--- src/rtl/lsu_access_pkg.sv ---
// Shared types and funct3 decode helpers for the LSU access controller.
package lsu_access_pkg;

    typedef enum logic [2:0] {
        IDLE,
        READ,
        WAIT,
        WRITE,
        RESP
    } state_e;

    localparam logic [2:0] F3_B  = 3'b000;
    localparam logic [2:0] F3_H  = 3'b001;
    localparam logic [2:0] F3_W  = 3'b010;
    localparam logic [2:0] F3_BU = 3'b100;
    localparam logic [2:0] F3_HU = 3'b101;

    function automatic logic is_legal(input logic we, input logic [2:0] funct3);
        logic legal;
        case (funct3)
            F3_B, F3_H, F3_W: legal = 1'b1;
            F3_BU, F3_HU:     legal = !we;
            default:          legal = 1'b0;
        endcase
        return legal;
    endfunction

    // Only meaningful for legal funct3; unsigned variants share the size bits.
    function automatic logic is_misaligned(input logic [2:0] funct3, input logic [1:0] addr_lo);
        logic mis;
        case (funct3[1:0])
            2'b01:   mis = addr_lo[0];
            2'b10:   mis = (addr_lo != 2'b00);
            default: mis = 1'b0;
        endcase
        return mis;
    endfunction

endpackage

--- src/rtl/lsu_lane_unit.sv ---
// Byte/halfword lane handling: load extraction with sign/zero extension and
// store merge of sub-word data into a previously read word.
module lsu_lane_unit
    import lsu_access_pkg::*;
(
    input  logic [2:0]  funct3,
    input  logic [1:0]  addr_lo,
    input  logic [31:0] rdata,
    input  logic [31:0] wdata,
    output logic [31:0] load_data,
    output logic [31:0] merge_data
);

    logic [7:0]  byte_sel;
    logic [15:0] half_sel;

    always_comb begin
        byte_sel = rdata[7:0];
        case (addr_lo)
            2'd0:    byte_sel = rdata[7:0];
            2'd1:    byte_sel = rdata[15:8];
            2'd2:    byte_sel = rdata[23:16];
            default: byte_sel = rdata[31:24];
        endcase
        half_sel = addr_lo[1] ? rdata[31:16] : rdata[15:0];
    end

    always_comb begin
        load_data = rdata;
        case (funct3)
            F3_B:    load_data = {{24{byte_sel[7]}}, byte_sel};
            F3_H:    load_data = {{16{half_sel[15]}}, half_sel};
            F3_BU:   load_data = {24'h0, byte_sel};
            F3_HU:   load_data = {16'h0, half_sel};
            default: load_data = rdata;
        endcase
    end

    always_comb begin
        merge_data = rdata;
        case (funct3)
            F3_B:    merge_data[{addr_lo, 3'b000} +: 8]        = wdata[7:0];
            F3_H:    merge_data[{addr_lo[1], 4'b0000} +: 16]   = wdata[15:0];
            default: merge_data = wdata;
        endcase
    end

endmodule

--- src/rtl/lsu_access_ctrl.sv ---
// Initiator side of the LSU word port: one request at a time, word-aligned
// bus cycles, read-modify-write for sub-word stores.
//
// state | meaning
// IDLE  | ready for a request; captures it on accept
// READ  | one-cycle word read strobe, loads latency counter
// WAIT  | counts down read latency, samples read data at terminal count
// WRITE | one-cycle word write strobe with full or merged word
// RESP  | one-cycle response pulse back to the core
module lsu_access_ctrl
    import lsu_access_pkg::*;
#(
    parameter int RD_LATENCY = 1
) (
    input  logic        clk,
    input  logic        rst,
    input  logic        i_req_vld,
    output logic        o_req_rdy,
    input  logic        i_req_we,
    input  logic [2:0]  i_req_funct3,
    input  logic [31:0] i_req_addr,
    input  logic [31:0] i_req_wdata,
    output logic        o_rsp_vld,
    output logic [31:0] o_rsp_rdata,
    output logic        o_rsp_err,
    output logic        o_lsu_we,
    output logic        o_lsu_re,
    output logic [31:0] o_lsu_addr,
    output logic [31:0] o_lsu_wdata,
    input  logic [31:0] i_lsu_rdata
);

    localparam logic [1:0] CNT_LOAD = 2'(RD_LATENCY - 1);

    state_e      state;
    logic        we_q;
    logic        err_q;
    logic [2:0]  f3_q;
    logic [31:0] addr_q;
    logic [31:0] word_q;
    logic [31:0] rdata_q;
    logic [1:0]  cnt_q;

    logic [31:0] load_data;
    logic [31:0] merge_data;

    // word_q holds the raw store data until the read returns, then the merged word.
    lsu_lane_unit u_lane (
        .funct3     (f3_q),
        .addr_lo    (addr_q[1:0]),
        .rdata      (i_lsu_rdata),
        .wdata      (word_q),
        .load_data  (load_data),
        .merge_data (merge_data)
    );

    always_ff @(posedge clk) begin
        if (rst) begin
            state   <= IDLE;
            we_q    <= 1'b0;
            err_q   <= 1'b0;
            f3_q    <= 3'b000;
            addr_q  <= 32'h0;
            word_q  <= 32'h0;
            rdata_q <= 32'h0;
            cnt_q   <= 2'd0;
        end else begin
            case (state)
                IDLE: begin
                    if (i_req_vld) begin
                        we_q    <= i_req_we;
                        f3_q    <= i_req_funct3;
                        addr_q  <= i_req_addr;
                        word_q  <= i_req_wdata;
                        rdata_q <= 32'h0;
                        if (!is_legal(i_req_we, i_req_funct3) ||
                            is_misaligned(i_req_funct3, i_req_addr[1:0])) begin
                            err_q <= 1'b1;
                            state <= RESP;
                        end else begin
                            err_q <= 1'b0;
                            state <= (i_req_we && i_req_funct3 == F3_W) ? WRITE : READ;
                        end
                    end
                end
                READ: begin
                    cnt_q <= CNT_LOAD;
                    state <= WAIT;
                end
                WAIT: begin
                    if (cnt_q == 2'd0) begin
                        if (we_q) begin
                            word_q <= merge_data;
                            state  <= WRITE;
                        end else begin
                            rdata_q <= load_data;
                            state   <= RESP;
                        end
                    end else begin
                        cnt_q <= cnt_q - 2'd1;
                    end
                end
                WRITE: state <= RESP;
                RESP:  state <= IDLE;
                default: state <= IDLE;
            endcase
        end
    end

    assign o_req_rdy   = (state == IDLE);
    assign o_lsu_re    = (state == READ);
    assign o_lsu_we    = (state == WRITE);
    assign o_rsp_vld   = (state == RESP);
    assign o_rsp_err   = (state == RESP) && err_q;
    assign o_rsp_rdata = (state == RESP) ? rdata_q : 32'h0;
    assign o_lsu_wdata = (state == WRITE) ? word_q : 32'h0;
    assign o_lsu_addr  = (state == READ || state == WAIT || state == WRITE) ?
                         {addr_q[31:2], 2'b00} : 32'h0;

endmodule
--- config.mk ---
export PLATFORM = asap7
export DESIGN_NAME = lsu_access_ctrl
export DESIGN_NICKNAME = d
export VERILOG_FILES = /design/src/rtl/lsu_access_pkg.sv /design/src/rtl/lsu_lane_unit.sv /design/src/rtl/lsu_access_ctrl.sv
export SDC_FILE = /design/constraint.sdc
export NUM_CORES = 1
export LEC_CHECK = 0
export ABC_CLOCK_PERIOD_IN_PS = 226
export BUFFER_PORTS_ARGS = -buffer_cell BUFx2_ASAP7_75t_R
export CAP_MARGIN = 20
export CORE_AREA = 2 2 18 13.4
export CORNER = BC
export CTS_CLUSTER_SIZE = 8
export DETAILED_ROUTE_END_ITERATION = 10
export DIE_AREA = 0 0 20 15.4
export PLACE_DENSITY_LB_ADDON = 0.25
export SLEW_MARGIN = 10
export SYNTH_ARGS = -nofsm -noshare
export SYNTH_HDL_FRONTEND = slang
export SYNTH_SLANG_ARGS = --single-unit
--- constraint.sdc ---
# times in ps, capacitances in fF
create_clock -name clk -period 226 [get_ports clk]
set_input_delay 22.6 -clock clk [delete_from_list [all_inputs] [get_ports clk]]
set_output_delay 22.6 -clock clk [all_outputs]
set_load 0.5 [all_outputs]
--- asap7_excerpts/config.mk ---
# Some lines of asap7/config.mk
# The design's config.mk overrides what is set with ?=.
export DONT_USE_CELLS          = *x1p*_ASAP7* *xp*_ASAP7*
export DONT_USE_CELLS          += SDF* ICG*
export IO_PLACER_H             ?= M4
export IO_PLACER_V             ?= M5
export MIN_ROUTING_LAYER       ?= M2
export MIN_CLK_ROUTING_LAYER   ?= M4
export MAX_ROUTING_LAYER       ?= M7
--- asap7_excerpts/tech.lef ---
# Some lines of asap7/lef/asap7_tech_1x_201209.lef
LAYER M1
  TYPE ROUTING ;
  DIRECTION VERTICAL ;
  PITCH 0.036 ;
  WIDTH 0.018 ;
END M1
LAYER M2
  TYPE ROUTING ;
  DIRECTION HORIZONTAL ;
  WIDTH 0.018 ;
  PITCH 0.045 0.036 ;
END M2
LAYER M3
  TYPE ROUTING ;
  DIRECTION VERTICAL ;
  PITCH 0.036 ;
  WIDTH 0.018 ;
END M3
LAYER M4
  TYPE ROUTING ;
  DIRECTION HORIZONTAL ;
  PITCH 0.048 ;
  WIDTH 0.024 ;
END M4
LAYER M5
  TYPE ROUTING ;
  DIRECTION VERTICAL ;
  PITCH 0.048 ;
  WIDTH 0.024 ;
END M5
LAYER M6
  TYPE ROUTING ;
  DIRECTION HORIZONTAL ;
  PITCH 0.064 ;
  WIDTH 0.032 ;
END M6
LAYER M7
  TYPE ROUTING ;
  DIRECTION VERTICAL ;
  PITCH 0.064 ;
  WIDTH 0.032 ;
  TYPE ROUTING ;
  DIRECTION VERTICAL ;
END M7
# Some lines of asap7/lef/asap7sc7p5t_28_R_1x_220121a.lef
SITE asap7sc7p5t
  CLASS CORE ;
  SIZE 0.054 BY 0.270 ;
END asap7sc7p5t
--- asap7_excerpts/setRC.tcl ---
# Some lines of asap7/setRC.tcl
# Resistance in kohm and capacitance in fF, per um of wire. Final timing uses extracted values instead.
set_layer_rc -layer M2 -resistance 4.62311E-02 -capacitance 1.84542E-01
set_layer_rc -layer M3 -resistance 3.63251E-02 -capacitance 1.53955E-01
set_layer_rc -layer M4 -resistance 2.03083E-02 -capacitance 1.89434E-01
set_layer_rc -layer M5 -resistance 1.93005E-02 -capacitance 1.71593E-01
set_layer_rc -layer M6 -resistance 1.18619E-02 -capacitance 1.76146E-01
set_layer_rc -layer M7 -resistance 1.25311E-02 -capacitance 1.47030E-01
set_wire_rc -signal -resistance 3.23151E-02 -capacitance 1.73323E-01
set_wire_rc -clock -resistance 5.13971E-02 -capacitance 1.44549E-01
--- asap7_excerpts/cells.lib ---
/* An excerpt, not the whole library; the values are those that the flow read. Cells: for some kinds
   of gate, the type with the most total area after synthesis of the first run. It also covers part
   of the worst setup path after synthesis of the first run. Some of that path's arcs have their
   delay table, with only the index points near the path's slews and loads. Where several tables fit
   an arc's edges, the slowest sets its delay; tables that set no delay on this path are left out.
   Units and nominal conditions, the same in each file, are given once. Everything else is left out.
   */
/* asap7/lib/NLDM/asap7sc7p5t_AO_RVT_FF_nldm_211120.lib.gz */
library (asap7sc7p5t_AO_RVT_FF_nldm_211120) {
  delay_model : table_lookup;
  capacitive_load_unit (1,ff);
  leakage_power_unit : "1pW";
  time_unit : "1ps";
  voltage_unit : "1V";
  input_threshold_pct_fall : 50;
  input_threshold_pct_rise : 50;
  nom_temperature : 0;
  nom_voltage : 0.77;
  output_threshold_pct_fall : 50;
  output_threshold_pct_rise : 50;
  slew_lower_threshold_pct_fall : 10;
  slew_lower_threshold_pct_rise : 10;
  slew_upper_threshold_pct_fall : 90;
  slew_upper_threshold_pct_rise : 90;
  operating_conditions (PVT_0P77V_0C) {
    process : 1;
    temperature : 0;
    voltage : 0.77;
  }
  lu_table_template (delay_template_7x7_x1) {
    variable_1 : input_net_transition;
    variable_2 : total_output_net_capacitance;
  }
  cell (AO31x2_ASAP7_75t_R) {
    area : 0.23328;
    pin (Y) {
      direction : output;
      function : "(A1 * A2 * A3) + (B)";
      timing () {
        related_pin : "B";
        timing_sense : positive_unate;
        timing_type : combinational;
        when : "(A1 * A2 * !A3)";
        cell_rise (delay_template_7x7_x1) {
          index_1 ("10, 20, 40");
          index_2 ("5.76, 11.52");
          values ( \
            "26.1829, 34.3982", \
            "29.1588, 37.3677", \
            "34.1653, 42.4653" \
          );
        }
      }
    }
    pin (A1) {
      direction : input;
      capacitance : 1.23661;
    }
    pin (A2) {
      direction : input;
      capacitance : 1.15767;
    }
    pin (A3) {
      direction : input;
      capacitance : 1.1476;
    }
    pin (B) {
      direction : input;
      capacitance : 0.995971;
    }
  }
}
/* asap7/lib/NLDM/asap7sc7p5t_OA_RVT_FF_nldm_211120.lib.gz */
library (asap7sc7p5t_OA_RVT_FF_nldm_211120) {
  lu_table_template (delay_template_7x7_x1) {
    variable_1 : input_net_transition;
    variable_2 : total_output_net_capacitance;
  }
  cell (OA211x2_ASAP7_75t_R) {
    area : 0.11664;
    leakage_power () {
      value : 109.87;
    }
    pin (Y) {
      direction : output;
      function : "(A1 * B * C) + (A2 * B * C)";
    }
    pin (A1) {
      direction : input;
      capacitance : 0.541166;
    }
    pin (A2) {
      direction : input;
      capacitance : 0.570419;
    }
    pin (B) {
      direction : input;
      capacitance : 0.437017;
    }
    pin (C) {
      direction : input;
      capacitance : 0.447261;
    }
  }
  cell (OAI21x1_ASAP7_75t_R) {
    area : 0.11664;
    pin (Y) {
      direction : output;
      function : "(!A1 * !A2) + (!B)";
      timing () {
        related_pin : "B";
        timing_sense : negative_unate;
        timing_type : combinational;
        when : "(!A1 * A2)";
        cell_fall (delay_template_7x7_x1) {
          index_1 ("20, 40");
          index_2 ("5.76, 11.52");
          values ( \
            "21.1872, 32.652", \
            "26.8192, 38.8282" \
          );
        }
      }
    }
    pin (A1) {
      direction : input;
      capacitance : 1.23921;
    }
    pin (A2) {
      direction : input;
      capacitance : 1.07892;
    }
    pin (B) {
      direction : input;
      capacitance : 1.37889;
    }
  }
}
/* asap7/lib/NLDM/asap7sc7p5t_SIMPLE_RVT_FF_nldm_211120.lib.gz */
library (asap7sc7p5t_SIMPLE_RVT_FF_nldm_250407) {
  lu_table_template (delay_template_7x7) {
    variable_1 : input_net_transition;
    variable_2 : total_output_net_capacitance;
  }
  cell (AND4x2_ASAP7_75t_R) {
    area : 0.11664;
    pin (Y) {
      direction : output;
      function : "(A * B * C * D)";
      timing () {
        related_pin : "C";
        timing_sense : positive_unate;
        timing_type : combinational;
        cell_rise (delay_template_7x7) {
          index_1 ("10, 20");
          index_2 ("2.88, 5.76");
          values ( \
            "30.035, 35.3594", \
            "31.4812, 36.802" \
          );
        }
      }
    }
    pin (A) {
      direction : input;
      capacitance : 0.656848;
    }
    pin (B) {
      direction : input;
      capacitance : 0.613642;
    }
    pin (C) {
      direction : input;
      capacitance : 0.611367;
    }
    pin (D) {
      direction : input;
      capacitance : 0.629098;
    }
  }
  cell (NAND2x1_ASAP7_75t_R) {
    area : 0.08748;
    cell_leakage_power : 73.0228;
    leakage_power () {
      value : 73.0228;
    }
    pin (Y) {
      direction : output;
      function : "(!A) + (!B)";
      timing () {
        related_pin : "B";
        timing_sense : negative_unate;
        timing_type : combinational;
        cell_rise (delay_template_7x7) {
          index_1 ("10, 20, 40");
          index_2 ("0.72, 1.44");
          values ( \
            "7.80387, 9.91639", \
            "10.0462, 12.84", \
            "13.3297, 16.99" \
          );
        }
      }
    }
    pin (A) {
      direction : input;
      capacitance : 1.07898;
    }
    pin (B) {
      direction : input;
      capacitance : 1.08055;
    }
  }
  cell (NOR2x1_ASAP7_75t_R) {
    area : 0.08748;
    cell_leakage_power : 45.8729;
    leakage_power () {
      value : 45.8729;
    }
    pin (Y) {
      direction : output;
      function : "(!A * !B)";
    }
    pin (A) {
      direction : input;
      capacitance : 1.08944;
    }
    pin (B) {
      direction : input;
      capacitance : 1.10419;
    }
  }
}
/* asap7/lib/NLDM/asap7sc7p5t_SEQ_RVT_FF_nldm_220123.lib */
library (asap7sc7p5t_SEQ_RVT_FF_nldm_220123) {
  lu_table_template (delay_template_7x7) {
    variable_1 : input_net_transition;
    variable_2 : total_output_net_capacitance;
  }
  cell (DFFHQNx1_ASAP7_75t_R) {
    area : 0.2916;
    leakage_power () {
      value : 150.698;
    }
    pin (QN) {
      direction : output;
      function : "IQN";
      timing () {
        related_pin : "CLK";
        timing_sense : non_unate;
        timing_type : rising_edge;
        cell_rise (delay_template_7x7) {
          index_1 ("5, 10");
          index_2 ("0.72, 1.44");
          values ( \
            "33.7549, 37.0862", \
            "35.3278, 38.6193" \
          );
        }
      }
    }
    pin (CLK) {
      direction : input;
      capacitance : 0.52201;
    }
    pin (D) {
      direction : input;
      capacitance : 0.62135;
    }
    ff (IQN,IQNN) {
      clocked_on : "CLK";
      next_state : "!D";
    }
  }
}
After elaboration in Yosys (flattened, before gate mapping). Cells that the tools add are included. W data, S select, Z words.

Output and inout port bits: 101. Logic and storage cells: 92. Flip-flop bits (word level): 106. Input bits: 103.

Equal/unequal tests: 21. Mux-type cells: 34. Reduce and logical (&&, ||, !) cells: 22. $add $sub $neg: 3. Shift-type cells: 4.

Operator list (number): $mux W32 (9); $pmux W32 S2 (3); $pmux W32 S4 (1); $bwmux W32 (2); $shift A16 B7 Y32 const A (1); $shift A8 B7 Y32 const A (1); $shiftx A16 B7 Y32 (1); $shiftx A8 B7 Y32 (1); $pmux W8 S3 (1); $mux W16 (1); $eq A3 B3 Y1 const B (5); $neg A5 Y7 (2); $mux W3 (4); $pmux W3 S4 (1); $ne A2 B2 Y1 const B (5); $eq A3 B1 Y1 const B (3); $eq A3 B2 Y1 const B (3); $logic_not A3 Y1 (3); $mux W1 (7); $reduce_and A2 Y1 (3); $reduce_bool A2 Y1 (3); $reduce_and A5 Y1 (1); $eq A2 B1 Y1 const B (2); $eq A2 B2 Y1 const B (2); other kinds (12) (19).

Depth between registers and ports, before layout. Gate-level depths: netlist of the first run.

Word-level depth: 11. Depth in mapped cells: 7. Gate-level depth less buffers: 5.

Cells and area by module. Synthesis of the first run repeated with hierarchy kept, for this count alone.

Cells, all modules: 802. Area total of the unflattened synthesis: 101.302 um^2.

Modules (own cells, without submodules): lsu_access_ctrl (seq. area each 30.910 um^2, cells an instance 603, area each 78.878 um^2, times used 1); lsu_lane_unit (seq. area each 0.000 um^2, cells an instance 199, area each 22.424 um^2, times used 1).

Worst setup path before layout of the first run. Ideal clock, no wire load.

Kind: register to register. Start point: register state[2]. End point: register word_q[4]. Path buffers: 2. Cell stages (with the launch flop): 8. Required time: 210.8 ps. Setup time: 15.2 ps. Clock period less this slack: 206.7 ps. Path slack: 19.3 ps. Arrival: 191.5 ps. Cell sequence: DFFHQNx1 BUFx6f AND4x2 AO31x2 OAI21x1 BUFx6f NAND2x1 AND3x2.

Cells in the longest elaborated chain, start to end: 3. Elaborated cells between the ends (all ways): 9. Classes of those cells: eq/ne (5); mux (1); reduce/logical (3).

RTL lines: start, declared (RTL line lsu_access_ctrl.sv:35) `state_e state;`; start signal, assigned (RTL line lsu_access_ctrl.sv:82) `state <= (i_req_we && i_req_funct3 == F3_W) ? WRITE : READ;`; $eq A3 B2 Y1 or $logic_not A3 Y1 (tied branches) (RTL line lsu_access_ctrl.sv:68) `case (state)`; $ne A3 B1 Y1 (no line), or another cell as far along; $reduce_and A5 Y1 (no line); end signal, assigned (RTL line lsu_access_ctrl.sv:74) `word_q <= i_req_wdata;`; end signal, assigned (RTL line lsu_access_ctrl.sv:93) `word_q <= merge_data;`; end, declared (RTL line lsu_access_ctrl.sv:40) `logic [31:0] word_q;`.

Parallel ways exist; a longest one is shown, timed or not. A chain may end at the register's enable or synchronous reset.

Worst setup path in the final report of the first run.
Start point: register state[2]. End point: output port o_lsu_wdata[18].

Cells in the longest elaborated chain, start to end: 2.

RTL lines: $eq A3 B2 Y1 (RTL line lsu_access_ctrl.sv:116) `assign o_lsu_wdata = (state == WRITE) ? word_q : 32'h0;`; $mux W32 (RTL line lsu_access_ctrl.sv:116); end, declared (RTL line lsu_access_ctrl.sv:29) `output logic [31:0] o_lsu_wdata,`.

Every way passes these cells.

The excerpt's cells in the synthesized netlist of the first run.
Instances and area: DFFHQNx1 (number 106, area 30.910 um^2); NOR2x1 (number 115, area 10.060 um^2); NAND2x1 (number 95, area 8.311 um^2); OA211x2 (number 71, area 8.281 um^2); OAI21x1 (number 8, area 0.933 um^2); AND4x2 (number 2, area 0.233 um^2); AO31x2 (number 1, area 0.233 um^2); types not in the excerpt (30) (number 381, area 35.663 um^2); all cells (number 779, area 94.624 um^2).

Worst setup path after synthesis of the first run, arc by arc. Ideal clock, no wire load.

Kind: register to register. Clock arrival at the launching flip-flop: 0.0 ps.

Arc by arc: DFFHQNx1 (timing arc CLK to QN, transitions rise to rise, input slew 0.0 ps, load capacitance 1.33 fF, arc delay 35.1 ps); BUFx6f (timing arc A to Y, transitions rise to rise, input slew 16.7 ps, load capacitance 7.13 fF, arc delay 16.8 ps); AND4x2 (timing arc C to Y, transitions rise to rise, input slew 10.7 ps, load capacitance 5.48 fF, arc delay 34.9 ps); AO31x2 (timing arc B to Y, transitions rise to rise, input slew 24.5 ps, load capacitance 6.25 fF, arc delay 31.0 ps); OAI21x1 (timing arc B to Y, transitions rise to fall, input slew 23.7 ps, load capacitance 6.17 fF, arc delay 23.0 ps); BUFx6f (timing arc A to Y, transitions fall to fall, input slew 33.8 ps, load capacitance 8.11 fF, arc delay 22.3 ps); NAND2x1 (timing arc B to Y, transitions fall to rise, input slew 11.2 ps, load capacitance 0.65 fF, arc delay 7.8 ps); AND3x2 (timing arc C to Y, transitions rise to rise, input slew 14.4 ps, load capacitance 0.62 fF, arc delay 20.5 ps).

Arrival: 191.5 ps. Required time: 210.8 ps. Path slack: 19.3 ps.

==> flow_metrics.env, run 1 <==
export IMPL_stdcell_area_um2=122.5
export IMPL_rsz0062_at_grt="true"
export IMPL_p_leak_nw=78.18
export IMPL_status="finished, violations left"
export IMPL_synth_top_area_cell="DFFHQNx1"
export IMPL_ant_nets=0
export IMPL_maxSlewHeadroom_pct=76.08
export IMPL_violations="setup timing"
export IMPL_grt_pass1_vias=7708
export IMPL_critPathMaxStageDelay_ps=45
export IMPL_synth_distinct_cells=37
export IMPL_nFillCells=955
export IMPL_grt_pass1_wl_um=4161
export IMPL_hold_path_class="in -> reg"
export IMPL_cts_tree="done"
export IMPL_fmax_ghz=4.392
export IMPL_syn_area_um2=94.62
export IMPL_post_route_util_pct=69.48
export IMPL_cts_buffers=9
export IMPL_worstSetupPathType="reg -> out"
export IMPL_dieArea_um2=308.0
export IMPL_gp_congestion=0.6359
export IMPL_hold_slack_ps=1.617
export IMPL_post_route_period_util_pct=100.7
export IMPL_avgSynthCellArea_um2=0.1215
export IMPL_synth_area_leaders="DFFHQNx1 (33%), NOR2x1 (11%), NAND2x1 (8.8%)"
export IMPL_p_per_area_nw_per_um2=16310
export IMPL_io_pins=204
export IMPL_wirelength_m2_um=988
export IMPL_finalSetupViolations=7
export IMPL_cpMaxStageDelayCell="DFFHQNx1"
export IMPL_irDropWorstVdd_mv=7.316
export IMPL_synthArstFlopShare_pct=0
export IMPL_grt_max_degree=49
export IMPL_ys_seq_elements=106
export IMPL_layout_setup_ws_ps=-1.666
export IMPL_wl_m3_um=1207
export IMPL_grt_overflow_total=0
export IMPL_synth_ff_type="DFFHQNx1"
export IMPL_worst_pin_slew_ps=76.56
export IMPL_synth_top_area_share_pct=32.67
export IMPL_clk_path_buf_depth=2
export IMPL_wl_m4_um=444
export IMPL_cp_common_cell="BUFx6f"
export IMPL_start_util_pct=53.66
export IMPL_die_w_um=20
export IMPL_track_usage_pct=10.39
export IMPL_clk_latency_ps=52
export IMPL_drtIter0Drc=327
export IMPL_cp_data_required_time_ps=203
export IMPL_ctsHtreeMaxLevel=3
export IMPL_die_y_um=15.40
export IMPL_placed_cell_area_um2=110.0
export IMPL_vias_per_cell=7.512
export IMPL_dr_pass1_iters=4
export IMPL_rows=41
export IMPL_routedWlPerCell_um=2.446
export IMPL_drive_gt1_share_pct=49.07
export IMPL_path_cells="BUFx6f > INVx2 > OR3x2 > BUFx6f > NOR2x1 > BUFx3"
export IMPL_clkTransAtPathRegs_ps=24
export IMPL_finClkSkew_ps=4.196
export IMPL_ys_seq_area_share_pct=32.67
export IMPL_clkSinkCount=106
export IMPL_crit_fanout=7
export IMPL_maxCapViolCount=0
export IMPL_min_period_ps=227.7
export IMPL_start_kind="flip-flop"
export IMPL_finalNetCount=1172
export IMPL_syn_inst=779
export IMPL_clockRootBuffer="BUFx4"
export IMPL_crit_arrival_ps=205
export IMPL_syn2layout_area_growth_pct=29.49
export IMPL_core_area_um2=176.3
export IMPL_hpwl_um=2101
export IMPL_drv_slew=0
export IMPL_port_buffers=201
export IMPL_finalHoldViolations=0
export IMPL_drc=0
export IMPL_diodes=0
export IMPL_end_kind="output port"
export IMPL_dr_total_vias=8684
export IMPL_yosysWarnings=1
export IMPL_wl_um=2828
==> critical path, delay by kind of cell, from the launching register on <==
| kind | cells | cell delay, ps |
|---|---|---|
| buffers and inverters | 4 | 58 |
| flip-flops | 1 | 45 |
| AND/OR/NAND/NOR | 2 | 43 |
==> where the power goes <==
part | total (mW) | internal [mW] | switching, mW
Clock | 0.526 | 0.258 | 0.268
Sequential | 0.854 | 0.790 | 0.0643
Combinational | 0.618 | 0.297 | 0.321
==> cell usage in the layout (no fill, tap or decap), drive strengths merged, types with 34 or more instances in the layout <==
master and instances:
AO21 55, BUF 361, NAND2 95, NOR2 115, AOI21 35, OA211 71
OR2 34, DFFHQN 106, INV 50
==> cells by family after synthesis <==
group           after synthesis  share of synthesized area (%)
other cells                   1                        0.04622
flops                       106                          32.67
compound gates              240                          29.77
simple gates                314                          29.63
buf+inv                     118                          7.889
==> flip-flops by register name, indices dropped and copies added (netlist names) <==
register and cells:
cnt_q 2, state 3, we_q 1, addr_q 32, err_q 1, f3_q 3
word_q 32, rdata_q 32
==> worst paths after layout <==
| path | startpoint | to | slack [ps] | cells past startpoint |
|---|---|---|---|---|
| setup reg to reg | state[0] | word_q[7] | 6 | 7 |
| hold / removal | i_req_addr[29] | addr_q[29] | 2 | 3 |
| hold reg to reg | cnt_q[0] | cnt_q[1] | 42 | 1 |
| setup / recovery | state[2] | o_lsu_wdata[18] | -2 | 6 |
==> cells in the mapped netlist, types with 14 or more instances <==
cell type	n
OR3x1	20
AO32x1	20
AO21x1	55
INVx1	46
BUFx2	66
AND3x1	14
NOR2x1	115
AOI21x1	35
DFFHQNx1	106
NAND2x1	95
AO221x1	16
AND2x2	18
OR2x2	27
OA211x2	71
==> per-stage QoR <==
step                std cells  setup TNS (ps)  power, mW  setup WS, ps
finish                   1156          -4.727      1.999        -1.666
global route             1156          -186.1      2.044        -8.687
CTS                      1135          -15.34      1.978        -2.141
global placement         1027               0      1.429         8.411
floorplan                 780               0      1.317         19.30
detailed placement       1027               0      1.431         6.546
==> layout make-up <==
| class | count | area [µm²] | share of cell area [%] |
|---|---|---|---|
| clock buffer | 12 | 2.027 | 1.654 |
| clock inverter | 4 | 0.6124 | 0.4998 |
| inverter | 47 | 2.085 | 1.702 |
| multi-input combinational | 554 | 56.76 | 46.32 |
| sequential | 106 | 30.92 | 25.24 |
| tap | 82 | 2.391 | 1.951 |
| tie | 2 | 0.08748 | 0.07139 |
| timing repair buffer | 349 | 27.64 | 22.56 |
==> routing by layer <==
| layer | vias up | global-route usage [%] |
|---|---|---|
| M1 | 3302 | - |
| M2 | 4389 | 23.64 |
| M3 | 798 | 18.28 |
| M4 | 169 | 5.353 |
| M5 | 14 | 3.999 |
| M6 | 12 | 0 |
| M7 | - | 0 |
==> timing repair <==
item                                   in CTS  in global routing
hold buffers                               86                 15
setup endpoints to repair                  94                 81
gates resized for setup                    27                 20
setup buffers                               5                  4
pin swaps                                   1                  0
cloned                                      1                  2
endpoints found under the hold margin      67                 15
Note: power is estimated with default switching activity, not from simulation.
==> run 2: changes to the inputs <==
--- a/config.mk
+++ b/config.mk
@@ -13,7 +13,7 @@
 export CTS_CLUSTER_SIZE = 8
 export DETAILED_ROUTE_END_ITERATION = 10
 export DIE_AREA = 0 0 20 15.4
-export PLACE_DENSITY_LB_ADDON = 0.25
+export PLACE_DENSITY_LB_ADDON = 0.15
 export SLEW_MARGIN = 10
 export SYNTH_ARGS = -nofsm -noshare
 export SYNTH_HDL_FRONTEND = slang
==> run 2 against run 1 <==
The flow still finishes with violations (setup timing). Sequential share of layout area up 0.42 points. Core utilization decreased by 1.0 points. Combinational power shrank 1%. Critical path depth decreased by 1. Routed wire length up 1.9%. First-iteration DRC count increased by 0.92%. Global-route usage rose by 0.27 points. Sequential power barely moved. Clock skew shrank 0.21 ps. Final cell count is 1.6% lower. Final area down 1.5%. Maximum frequency down 1.0%.
==> flow_metrics.env, run 2 (synthesis results as in run 1) <==
export IMPL_status="finished, violations left"
export IMPL_violations="setup timing"
export IMPL_finalPower_mw=1.926
export IMPL_diodes=0
export IMPL_reg2reg_slack_ps=6
export IMPL_nFillCells=946
export IMPL_hpwl_um=2200
export IMPL_ant_nets=0
export IMPL_core_area_um2=176.3
export IMPL_m4_usage_pct=4.957
export IMPL_fmax_ghz=4.348
export IMPL_clk_path_buf_depth=2
export IMPL_clkSinkCount=106
export IMPL_port_buffers=201
export IMPL_crit_fanout=16
export IMPL_drv_slew=0
export IMPL_grtUsagem2_pct=23.98
export IMPL_worstSetupPathType="reg -> out"
export IMPL_dr_total_vias=8766
export IMPL_pre_cts_ws_ps=13.21
export IMPL_die_w_um=20
export IMPL_vias_per_cell=7.703
export IMPL_drc=0
export IMPL_gp_congestion=0.6318
export IMPL_finClkSkew_ps=3.982
export IMPL_dieArea_um2=308.0
export IMPL_gr_usage_m3_pct=19.45
export IMPL_rows=41
export IMPL_mostFrequentLayoutCell="BUFx2"
export IMPL_final_cell_mix="BUFx2 (292), NOR2x1 (115), DFFHQNx1 (101), NAND2x1 (94), OA211x2 (71)"
export IMPL_start_util_pct=53.66
export IMPL_drive_gt1_share_pct=47.82
export IMPL_end_kind="output port"
export IMPL_finalSetupViolations=31
export IMPL_reg_top3="addr_q x32, rdata_q x32, word_q x32"
export IMPL_post_route_period_util_pct=101.8
export IMPL_ctsHtreeMaxLevel=3
export IMPL_start_kind="flip-flop"
export IMPL_finalHoldViolations=0
export IMPL_p_leak_nw=76.93
export IMPL_clkTransAtPathRegs_ps=24
export IMPL_maxSlewHeadroom_pct=75.50
export IMPL_clockRootBuffer="BUFx4"
export IMPL_grt_max_degree=36
export IMPL_drtIter0Drc=330
export IMPL_p_per_area_nw_per_um2=15950
export IMPL_crit_arrival_ps=207
export IMPL_worst_pin_slew_ps=78.40
export IMPL_cts_tree="done"
export IMPL_min_period_ps=230.0
export IMPL_dr_pass1_iters=4
export IMPL_cts_buffers=9
export IMPL_clk_latency_ps=52
export IMPL_layout_setup_ws_ps=-3.970
export IMPL_finalNetCount=1154
export IMPL_routedWlPerCell_um=2.533
export IMPL_grt_overflow_total=0
export IMPL_rsz0062_at_grt="true"
export IMPL_irDropWorstVdd_mv=6.699
export IMPL_io_pins=204
export IMPL_grt_busiest_layer="M2"
export IMPL_wl_um=2882
export IMPL_hold_path_class="in -> reg"
export IMPL_grt_pass1_vias=7821
export IMPL_syn2layout_area_growth_pct=27.61
export IMPL_die_y_um=15.40
export IMPL_maxCapViolCount=0
export IMPL_track_usage_pct=10.66
export IMPL_cp_data_required_time_ps=203
export IMPL_grt_pass1_wl_um=4294
## run 2: cell count changes in the layout (fill, tap and decap cells not counted), sizes merged
cell / previous run / this run
CKINVDC: 1 / 2
INV: 50 / 51
BUF: 361 / 341
## run 2: metrics by stage
stage                     instances  TNS, ps  hold slack [ps]  area (µm²)  util, %
final                          1138   -43.84            1.221       120.8    68.47
after global routing           1138   -402.1           0.3404       120.8    68.47
after CTS                      1122   -10.35          0.07329       118.7    67.29
after detailed placement       1022        0            43.29       109.6    62.17
after global placement         1022        0            42.03       109.6    62.17
after floorplan                 780        0            33.45       94.67        -
## run 2: worst paths after layout
kind	startpoint	endpoint	cells past startpoint
worst max register to register	state[0]	word_q[6]	8
worst max-delay path	state[1]	o_lsu_wdata[12]	5
worst min register to register	cnt_q[0]	cnt_q[1]	1
worst min-delay path	i_req_addr[2]	addr_q[2]	3
## run 2: worst max-delay path, cell delays in order, from the launching register on
cell,delay (ps)
DFFHQNx2,48
BUFx3,19
OR3x2,35
BUFx12f,20
NOR2x1,10
BUFx2,14
## run 2: metal layers
layer	routed length, µm	share of wire, %
M2	995	35
M3	1287	45
M4	420	15
M5	174	6.0
M6	3	0.10
M7	0	0
## run 2: final cells by class
class                      instances  area (µm²)  area share [%]
multi-input combinational        554       56.35           46.67
sequential                       106       30.98           25.66
tie                                2     0.08748         0.07245
tap                               82       2.391           1.980
inverter                          47       2.070           1.715
timing repair buffer             331       26.45           21.90
clock buffer                      10       1.356           1.123
clock inverter                     6       1.064          0.8814
## run 2: what timing repair did
item,in CTS,in global routing
gates resized for setup,10,14
gates cloned,1,1
hold buffers,79,12
setup buffers,4,3
endpoints found under the setup margin,95,97
hold endpoints to repair,58,12
pin swaps,1,3
## run 2: power by group
group	leakage (nW)	internal (mW)	switching, mW
Combinational	57.9	0.293	0.319
Clock	1.66	0.180	0.277
Sequential	17.4	0.791	0.0660
==> run 3: changes to the inputs <==
--- a/config.mk
+++ b/config.mk
@@ -8,12 +8,13 @@
 export ABC_CLOCK_PERIOD_IN_PS = 226
 export BUFFER_PORTS_ARGS = -buffer_cell BUFx2_ASAP7_75t_R
 export CAP_MARGIN = 20
-export CORE_AREA = 2 2 18 13.4
+export CORE_AREA = 2 2 19.7 14.6
 export CORNER = BC
 export CTS_CLUSTER_SIZE = 8
 export DETAILED_ROUTE_END_ITERATION = 10
-export DIE_AREA = 0 0 20 15.4
+export DIE_AREA = 0 0 21.7 16.6
 export PLACE_DENSITY_LB_ADDON = 0.15
+export SKIP_CTS_REPAIR_TIMING = 1
 export SLEW_MARGIN = 10
 export SYNTH_ARGS = -nofsm -noshare
 export SYNTH_HDL_FRONTEND = slang
==> run 3 against run 2 <==
The run still ends with setup timing unresolved. Clock skew fell by 0.14 ps. Final cell count is 2.0% higher. Sequential share of layout area is 0.34 points lower. Global-route usage is 1.6 points lower. First-iteration DRC count down 10%. Die area rose by 17%. Worst hold slack lost 0.99 ps. Clock power is essentially flat. Final area increased by 1.3%. Largest power group unchanged.
==> flow_metrics.env, run 3 (synthesis results as in run 1) <==
export IMPL_finalHoldViolations=0
export IMPL_track_usage_pct=9.111
export IMPL_placedCellCount=1035
export IMPL_worstSetupPathType="reg -> out"
export IMPL_gp_congestion=0.5917
export IMPL_post_route_period_util_pct=104.7
export IMPL_clk_path_buf_depth=2
export IMPL_placed_cell_area_um2=110.3
export IMPL_switchingPower_mw=0.6586
export IMPL_rows=46
export IMPL_wl_um=2951
export IMPL_drive_gt1_share_pct=48.74
export IMPL_clk_latency_ps=52
export IMPL_min_period_ps=236.7
export IMPL_vias_per_cell=7.424
export IMPL_start_kind="flip-flop"
export IMPL_wl_m3_um=1226
export IMPL_routedWlPerCell_um=2.542
export IMPL_cts_buffers=9
export IMPL_grt_overflow_total=0
export IMPL_ctsHtreeMaxLevel=3
export IMPL_die_w_um=21.70
export IMPL_drc=0
export IMPL_wirelength_m2_um=1176
export IMPL_drv_slew=0
export IMPL_core_area_um2=218.6
export IMPL_ant_nets=0
export IMPL_cp_data_required_time_ps=203
export IMPL_die_y_um=16.60
export IMPL_io_pins=204
export IMPL_hold_path_class="in -> reg"
export IMPL_clkSinkCount=106
export IMPL_grt_pass1_wl_um=4176
export IMPL_stdcell_area_um2=122.3
export IMPL_hpwl_um=2231
export IMPL_worst_pin_slew_ps=79.96
export IMPL_syn2layout_area_growth_pct=29.23
export IMPL_reg_top3="addr_q x32, rdata_q x32, word_q x32"
export IMPL_violations="setup timing"
export IMPL_p_leak_nw=77.85
export IMPL_grt_pass1_vias=7193
export IMPL_pre_cts_ws_ps=6.584
export IMPL_post_route_util_pct=55.93
export IMPL_port_buffers=201
export IMPL_hold_slack_ps=0.2363
export IMPL_dr_pass1_iters=4
export IMPL_stdcell_count=1161
export IMPL_p_per_area_nw_per_um2=15840
export IMPL_p_int_mw=1.278
export IMPL_maxCapViolCount=0
export IMPL_dieArea_um2=360.2
export IMPL_mostFrequentLayoutCell="BUFx2"
export IMPL_sw_frac_of_total_pct=34.00
export IMPL_nFillCells=1254
export IMPL_dr_total_vias=8619
export IMPL_fmax_ghz=4.224
export IMPL_layout_setup_ws_ps=-10.72
export IMPL_wl_m4_um=365
export IMPL_cts_tree="done"
export IMPL_irDropWorstVdd_mv=6.102
export IMPL_grt_max_degree=48
export IMPL_finClkSkew_ps=3.839
export IMPL_clockRootBuffer="BUFx4"
export IMPL_crit_fanout=16
export IMPL_clockPowerShare_pct=23.5
export IMPL_final_cell_mix="BUFx2 (285), NOR2x1 (112), DFFHQNx1 (103), NAND2x1 (92), OA211x2 (71)"
export IMPL_status="finished, violations left"
export IMPL_clkTransAtPathRegs_ps=25
export IMPL_power_frac_seq_pct=44.2
export IMPL_crit_arrival_ps=214
export IMPL_drtIter0Drc=297
export IMPL_finalSetupViolations=54
export IMPL_maxSlewHeadroom_pct=75.01
export IMPL_comb_power_share_pct=32.3
export IMPL_start_util_pct=43.28
export IMPL_finalNetCount=1167
export IMPL_rsz0062_at_grt="true"
export IMPL_diodes=0
export IMPL_end_kind="output port"
[run 3: metal layers]
metal | vias up | global-route usage [%]
M1 | 3292 | -
M2 | 4522 | 21.73
M3 | 636 | 14.59
M4 | 163 | 4.554
M5 | 6 | 4.174
M6 | 0 | 0
M7 | - | 0
[run 3: worst paths after layout]
path | start | endpoint | slack [ps] | depth (start not counted)
worst max-delay path | state[1] | o_lsu_wdata[13] | -11 | 5
worst min-delay path | i_lsu_rdata[30] | rdata_q[30] | 0.2 | 4
worst max register to register | state[1] | word_q[2] | 0.09 | 8
worst min register to register | cnt_q[0] | cnt_q[1] | 44 | 1
[run 3: power groups by stage]
stage          combinational [mW]  clock (mW)  sequential (mW)
2_1_floorplan               0.448           0            0.869
3_3_place_gp                0.557           0            0.883
3_5_place_dp                0.557           0            0.882
4_1_cts                     0.559       0.460            0.854
5_1_grt                     0.653       0.477            0.859
6_report                    0.626       0.456            0.855
[run 3: cell type report]
cell class / count / area [µm²] / share of cell area (%)
Multi-Input combinational cell: 554 / 56.63 / 46.31
Sequential cell: 106 / 30.95 / 25.31
Timing Repair Buffer: 344 / 27.45 / 22.45
Tap cell: 92 / 2.683 / 2.194
Inverter: 47 / 2.085 / 1.705
Clock buffer: 11 / 1.473 / 1.204
Clock inverter: 5 / 0.9185 / 0.7512
Tie cell: 2 / 0.08748 / 0.07154
[run 3: stage by stage]
| step | power (mW) | setup TNS, ps |
|---|---|---|
| detailed placement | 1.439 | 0 |
| finish | 1.937 | -238.0 |
| global route | 1.989 | -656.4 |
| floorplan | 1.317 | 0 |
| global placement | 1.440 | 0 |
| CTS | 1.873 | -1184 |
[run 3: critical path, cell delays in order (launching register included)]
cell,delay (ps)
DFFHQNx2,53
BUFx6f,19
OR3x2,33
BUFx12f,18
NOR2x1,11
BUFx2,15
